**src/rtl/mdu_iter.sv**
```systemverilog
// Iterative multiply/divide unit holding HI/LO: fixed-latency multiply/accumulate and
// radix-2 restoring divide. Define MDU_DIV0_FAST_EN to finish divide-by-zero in one cycle.
module mdu_iter #(
    parameter int unsigned WIDTH   = 32,
    parameter int unsigned MUL_LAT = 5
) (
    input  logic             clk,
    input  logic             reset_n,
    input  logic             start,
    input  logic [3:0]       mdu_op,
    input  logic             cancel,
    input  logic [WIDTH-1:0] in1,
    input  logic [WIDTH-1:0] in2,
    output logic             busy,
    output logic             stall,
    output logic             done,
    output logic [WIDTH-1:0] hi,
    output logic [WIDTH-1:0] lo
);
    localparam int unsigned CW = $clog2(WIDTH + MUL_LAT + 2);
    localparam logic [CW-1:0] MUL_INIT = CW'(MUL_LAT - 1);
    localparam logic [CW-1:0] DIV_INIT = CW'(WIDTH + 1);

    typedef enum logic [1:0] {StIdle, StMul, StDiv} state_e;

    state_e r_state, w_state_next;
    logic [CW-1:0]    r_cnt;
    logic [3:0]       r_op;
    logic [WIDTH-1:0] r_a, r_b, r_hi, r_lo, r_quo, r_rem, r_dvs;
    logic             r_done;

    logic             w_accept, w_is_mul, w_is_div, w_write, w_sgn, w_a_neg, w_b_neg, w_ge;
    logic [CW-1:0]    w_div_init;
    logic [2*WIDTH-1:0] w_ma, w_mb, w_prod, w_acc, w_mul_res, w_result;
    logic [WIDTH-1:0] w_a_abs, w_b_abs, w_sub, w_q_fix, w_r_fix;
    logic [WIDTH:0]   w_shift;

    assign w_is_mul = (mdu_op == 4'd1) || (mdu_op == 4'd2) ||
                      (mdu_op >= 4'd5 && mdu_op <= 4'd8);
    assign w_is_div = (mdu_op == 4'd3) || (mdu_op == 4'd4);
    assign w_accept = start && !cancel && (r_state == StIdle);

`ifdef MDU_DIV0_FAST_EN
    assign w_div_init = (in2 == '0) ? '0 : DIV_INIT;
`else
    assign w_div_init = DIV_INIT;
`endif

    // Multiply: sign/zero-extend to 2*WIDTH so the truncated product is exact mod 2^(2W).
    assign w_sgn     = (r_op == 4'd1) || (r_op == 4'd3) || (r_op == 4'd5) || (r_op == 4'd7);
    assign w_a_neg   = w_sgn && r_a[WIDTH-1];
    assign w_b_neg   = w_sgn && r_b[WIDTH-1];
    assign w_ma      = {{WIDTH{w_a_neg}}, r_a};
    assign w_mb      = {{WIDTH{w_b_neg}}, r_b};
    assign w_prod    = w_ma * w_mb;
    assign w_acc     = {r_hi, r_lo};

    always_comb begin
        w_mul_res = w_prod;
        if (r_op == 4'd5 || r_op == 4'd6) begin
            w_mul_res = w_acc + w_prod;
        end else if (r_op == 4'd7 || r_op == 4'd8) begin
            w_mul_res = w_acc - w_prod;
        end
    end

    // Divide: operate on magnitudes, fix signs on the final write.
    assign w_a_abs = w_a_neg ? -r_a : r_a;
    assign w_b_abs = w_b_neg ? -r_b : r_b;
    assign w_shift = {r_rem, r_quo[WIDTH-1]};
    assign w_ge    = w_shift >= {1'b0, r_dvs};
    // The true difference is below 2^WIDTH whenever it is taken, so low-bit math is exact.
    assign w_sub   = w_shift[WIDTH-1:0] - r_dvs;
    assign w_q_fix = (w_a_neg ^ w_b_neg) ? -r_quo : r_quo;
    assign w_r_fix = w_a_neg ? -r_rem : r_rem;

    always_comb begin
        w_result = w_mul_res;
        if (r_state == StDiv) begin
            if (r_b == '0) begin
                w_result = {r_a, {WIDTH{1'b1}}};
            end else begin
                w_result = {w_r_fix, w_q_fix};
            end
        end
    end

    always_ff @(posedge clk or negedge reset_n) begin
        if (!reset_n) begin
            r_state <= StIdle;
        end else begin
            r_state <= w_state_next;
        end
    end

    always_comb begin
        w_state_next = r_state;
        unique case (r_state)
            StIdle: begin
                if (w_accept && w_is_mul) begin
                    w_state_next = StMul;
                end else if (w_accept && w_is_div) begin
                    w_state_next = StDiv;
                end
            end
            StMul, StDiv: begin
                if (cancel || r_cnt == '0) begin
                    w_state_next = StIdle;
                end
            end
            default: w_state_next = StIdle;
        endcase
    end

    always_comb begin
        busy    = (r_state != StIdle);
        stall   = busy || (start && mdu_op >= 4'd1 && mdu_op <= 4'd8);
        w_write = busy && !cancel && (r_cnt == '0);
    end

    always_ff @(posedge clk or negedge reset_n) begin
        if (!reset_n) begin
            r_cnt  <= '0;
            r_op   <= '0;
            r_a    <= '0;
            r_b    <= '0;
            r_hi   <= '0;
            r_lo   <= '0;
            r_quo  <= '0;
            r_rem  <= '0;
            r_dvs  <= '0;
            r_done <= 1'b0;
        end else begin
            r_done <= w_write;
            if (w_accept) begin
                r_op <= mdu_op;
                r_a  <= in1;
                r_b  <= in2;
                if (w_is_mul) r_cnt <= MUL_INIT;
                if (w_is_div) r_cnt <= w_div_init;
                if (mdu_op == 4'd9)  r_hi <= in1;
                if (mdu_op == 4'd10) r_lo <= in1;
            end else if (busy) begin
                if (cancel) begin
                    r_cnt <= '0;
                end else if (r_cnt != '0) begin
                    r_cnt <= r_cnt - CW'(1);
                    if (r_state == StDiv && r_cnt == DIV_INIT) begin
                        r_quo <= w_a_abs;
                        r_rem <= '0;
                        r_dvs <= w_b_abs;
                    end else if (r_state == StDiv) begin
                        r_rem <= w_ge ? w_sub : w_shift[WIDTH-1:0];
                        r_quo <= {r_quo[WIDTH-2:0], w_ge};
                    end
                end
            end
            if (w_write) begin
                {r_hi, r_lo} <= w_result;
            end
        end
    end

    assign done = r_done;
    assign hi   = r_hi;
    assign lo   = r_lo;
endmodule
```
**config.mk**
```make
export PLATFORM = ihp-sg13g2
export DESIGN_NAME = mdu_iter
export DESIGN_NICKNAME = d
export VERILOG_FILES = /design/src/rtl/mdu_iter.sv
export SDC_FILE = /design/constraint.sdc
export NUM_CORES = 2
export LEC_CHECK = 0
export BUFFER_PORTS_ARGS = -buffer_cell sg13g2_buf_2
export CAP_MARGIN = 20
export CORE_MARGIN = 25
export CORE_UTILIZATION = 35
export CTS_BUF_LIST = sg13g2_buf_8 sg13g2_buf_16
export DETAILED_ROUTE_END_ITERATION = 7
export PLACE_DENSITY = 0.54
export SYNTH_ARGS = -nofsm -noshare
export SYNTH_HDL_FRONTEND = slang
export SYNTH_SLANG_ARGS = --single-unit
```
**constraint.sdc**
```tcl
create_clock -name clk -period 10.5 [get_ports clk]
set_input_delay 2.1 -clock clk [delete_from_list [all_inputs] [get_ports clk]]
set_output_delay 2.1 -clock clk [all_outputs]
set_load 0.01 [all_outputs]
```
==> metrics.md <==
| Metric | Value |
|---|---|
| CTS Root Cell | `buf_16` |
| Largest family of logic cells by synthesized area | `simple AND/OR/NAND/NOR gates` |
| FF-to-FF Start | `r_a[12]` |
| Synth Net Count | `13390` |
| Top cell type's share of synthesized area | `between 10% and 20%` |
| FP Rows | `approximately 170` |
| Metal4 usage | `0.3544%` |
| Endpoint, Worst Hold | `r_dvs[24]` |
| Crit path max fanout | `8` |
| Number of global-route vias before repair | `76890` |
| Area grow syn2layout | `-4.453%` |
| Syn Inst Count | `13320` |
| R2r endpoint | `hi[31]` |
| Status | `finished clean` |
| Hold Path Stages | `2` |
| Hold Slack | `roughly 0.28 ns` |
| WP data required | `10.65 ns` |
| Cell mode on critical path | `o21ai_1` |
| Crit path max-delay family | `compound AO/OA/AOI/OAI gates` |
| Worst reg-to-reg path cell count | `58` |
| Synth top area cells | `xnor2_1 20%, nand2_1 10%, o21ai_1 9.5%, dfrbpq_1 8.1%, xor2_1 6.2%` |
| Synth warn | `1` |
| Sink Count | `237` |
| Register area share after synthesis | `8.071%` |
| Slowest cell on crit path | `xnor2_1` |
| Detailed Routing Iterations Pass 1 | `5` |
| Part of the cycle the worst path needs | `between 90% and 100%` |
| Mapped cell area | `143900 um2` |
| Register area | `11610 um2` |
| RSZ-0062 raised after global routing | `false` |
| Tap Cells | `0` |
| Die X | `slightly below 700 um` |
| Worst EP arrival | `9.88 ns` |
| TNS Setup | `0 ns` |
| Top Ports | `139` |
| Pin count of the biggest net entering global routing | `9` |
| Routed wire length | `383.6 mm` |
| Vias after detailed routing | `around 84000` |
| Relative slew slack | `70.38%` |
| Hold Vio Cnt, Final | `0` |
| Reg2reg setup slack | `0.77 ns` |
| Htree depth | `3` |
| Mux share of post-synthesis cell area | `between 1.5 and 2%` |
| Fin util | `33.60%` |
| Synth cell count leaders | `2077 x nand2_1, 1938 x xnor2_1, 1502 x o21ai_1, 1145 x buf_1, 1037 x nor2_1` |
| First-pass GRT wire length | `559.7 mm` |
| Total Routing Usage GR | `9.934%` |
| Most common cell in the synthesized netlist | `nand2_1` |
| Fillers | `28240` |
| Metal2 usage | `23.33%` |
| Share of cells above drive strength 1 | `2.296%` |
| Clock Latency Late Sink | `0.31 ns` |
| Max-fanout violation count | `0` |
| CTS tree | `done` |
| Placed cells | `12700` |
| Dominant cell type by area after synthesis | `xnor2_1` |
| Crit path launch type | `flip-flop` |
| Nets | `12840` |
| Synth Flop Type | `dfrbpq_1` |
| DRC Markers | `0` |
| Initial antenna violation count | `0` |
| Worst path max stage delay | `0.36 ns` |
| Final Skew | `0.02399 ns` |
| Worst-Margin Slew | `0.7426 ns` |
| Gr ovfl total | `0` |
| CTS buffer count | `39` |
| Critical path buffers and inverters | `7` |
| Gp weighted congestion | `0.5037` |
| DRT iter0 DRCs | `5565` |
| Clock transition at the registers of the reported paths | `0.03 ns` |
| Critical Path Sink Type | `flip-flop` |
| Metal3 usage | `16.61%` |
| Hold_sp | `r_dvs[24]` |
| Number of max-cap violations | `0` |
| Synth cell types | `43` |
| Core Box Area | `between 400000 and 500000 um2` |
| Synth Register Bits | `237` |
| Syn Area/Cell | `10.80 um2` |
| Final Slew Violations | `0` |
| Clk buf depth | `3` |
| Port buffer count | `roughly 140` |
| CTS Hold Bufs | `0` |
| Final antenna-violating net count | `0` |
| Simple-gate share of the synthesized area | `29.41%` |
| Area of the multi-input gates | `113500 um2` |
| Fmax achieved | `102.8 MHz` |
| Vias/cell | `6.551` |
| Compound-Gate Fraction of Synth Area | `between 20% and 30%` |
| WL per Instance | `30.05 um` |
| Post-route insts no fill | `12760` |
| Critical path class | `flip-flop to flip-flop` |
| Hold crit path type | `flip-flop to flip-flop` |
| DP Wirelength | `328.9 mm` |
| Starting Density | `35.17%` |
| Area of the die | `477700 um2` |
| Final setup viols | `0` |
| Final Critical Period | `slightly below 10 ns` |
| XOR/XNOR Fraction of Synth Area | `25.80%` |
| ANT cells | `0` |
| Top Usage Layer GRT | `Metal2` |
| Die span in y | `691.1 um` |
[area by class of cell]
type / instances / share of cell area [%]
Inverter: 412 / 1.664
Timing Repair Buffer: 1077 / 5.921
Sequential cell: 237 / 8.446
Multi-Input combinational cell: 11000 / 82.60
Clock buffer: 42 / 1.370
[routing by layer]
metal	vias to the layer above	wire [um]	part of all wire, %
Metal4	58	20310	5.3
Metal2	38690	188500	49
Metal5	-	776	0.20
Metal1	42400	-	-
Metal3	2468	174000	45
[worst min-delay path: cells and delay by family, from the launching register on]
| kind | cells | cell delay [ns] |
|---|---|---|
| AOI/OAI and AO/OA | 1 | 0.04 |
| DFF | 1 | 0.17 |
| and+or+nand+nor | 1 | 0.03 |
[flip-flops by register name, summed over array words and instances, names as in the netlist]
register  flops
r_state       2
r_a          32
r_op          4
r_cnt         6
r_dvs        32
done          1
r_quo        32
lo           32
r_rem        32
hi           32
r_b          32
[cell families (layout without fill, tap and decap cells)]
logic type | Yosys count | in the layout
DFF | 237 | 237
muxes | 125 | 125
xor gates and xnor gates | 2557 | 2557
buffers and inverters | 2085 | 1531
AOI/OAI and AO/OA | 3196 | 3196
and+or+nand+nor | 5118 | 5118
[worst max path at each step]
stage / from / to / slack, ns / depth (start not counted)
after global placement: r_a[12] / hi[31] / 0.86 / 56
after detailed placement: r_a[12] / hi[31] / 0.80 / 56
after floorplan: r_b[3] / hi[31] / 2.68 / 74
after global routing: r_b[9] / hi[31] / 0.009 / 57
final: r_a[12] / hi[31] / 0.77 / 58
after CTS: r_a[12] / hi[31] / 0.78 / 56
[repair_timing]
action,in CTS,in global routing
resized for setup,0,3
setup buffers,0,18
setup endpoints to repair,0,5
[cell usage in the layout, fill, tap and decap left out, drive strengths merged, types with 242 or more instances in the layout]
master     n
or2      303
o21ai   1502
a21o     304
nor2    1044
a21oi    897
nand2b   242
xor2     619
a22oi    277
inv      412
and2     361
nand2   2105
buf     1119
xnor2   1938
[per-stage QoR]
| stage | cell area (um2) | setup WS [ns] |
|---|---|---|
| CTS | 137300 | 0.7777 |
| finish | 137500 | 0.7705 |
| floorplan | 143900 | 2.675 |
| global placement | 135400 | 0.8555 |
| detailed placement | 135400 | 0.7953 |
| global route | 137500 | 0.008900 |
Power is left out: the tool's default activity adds up to more than one toggle a clock period on the data nets, which glitch-free logic cannot reach.
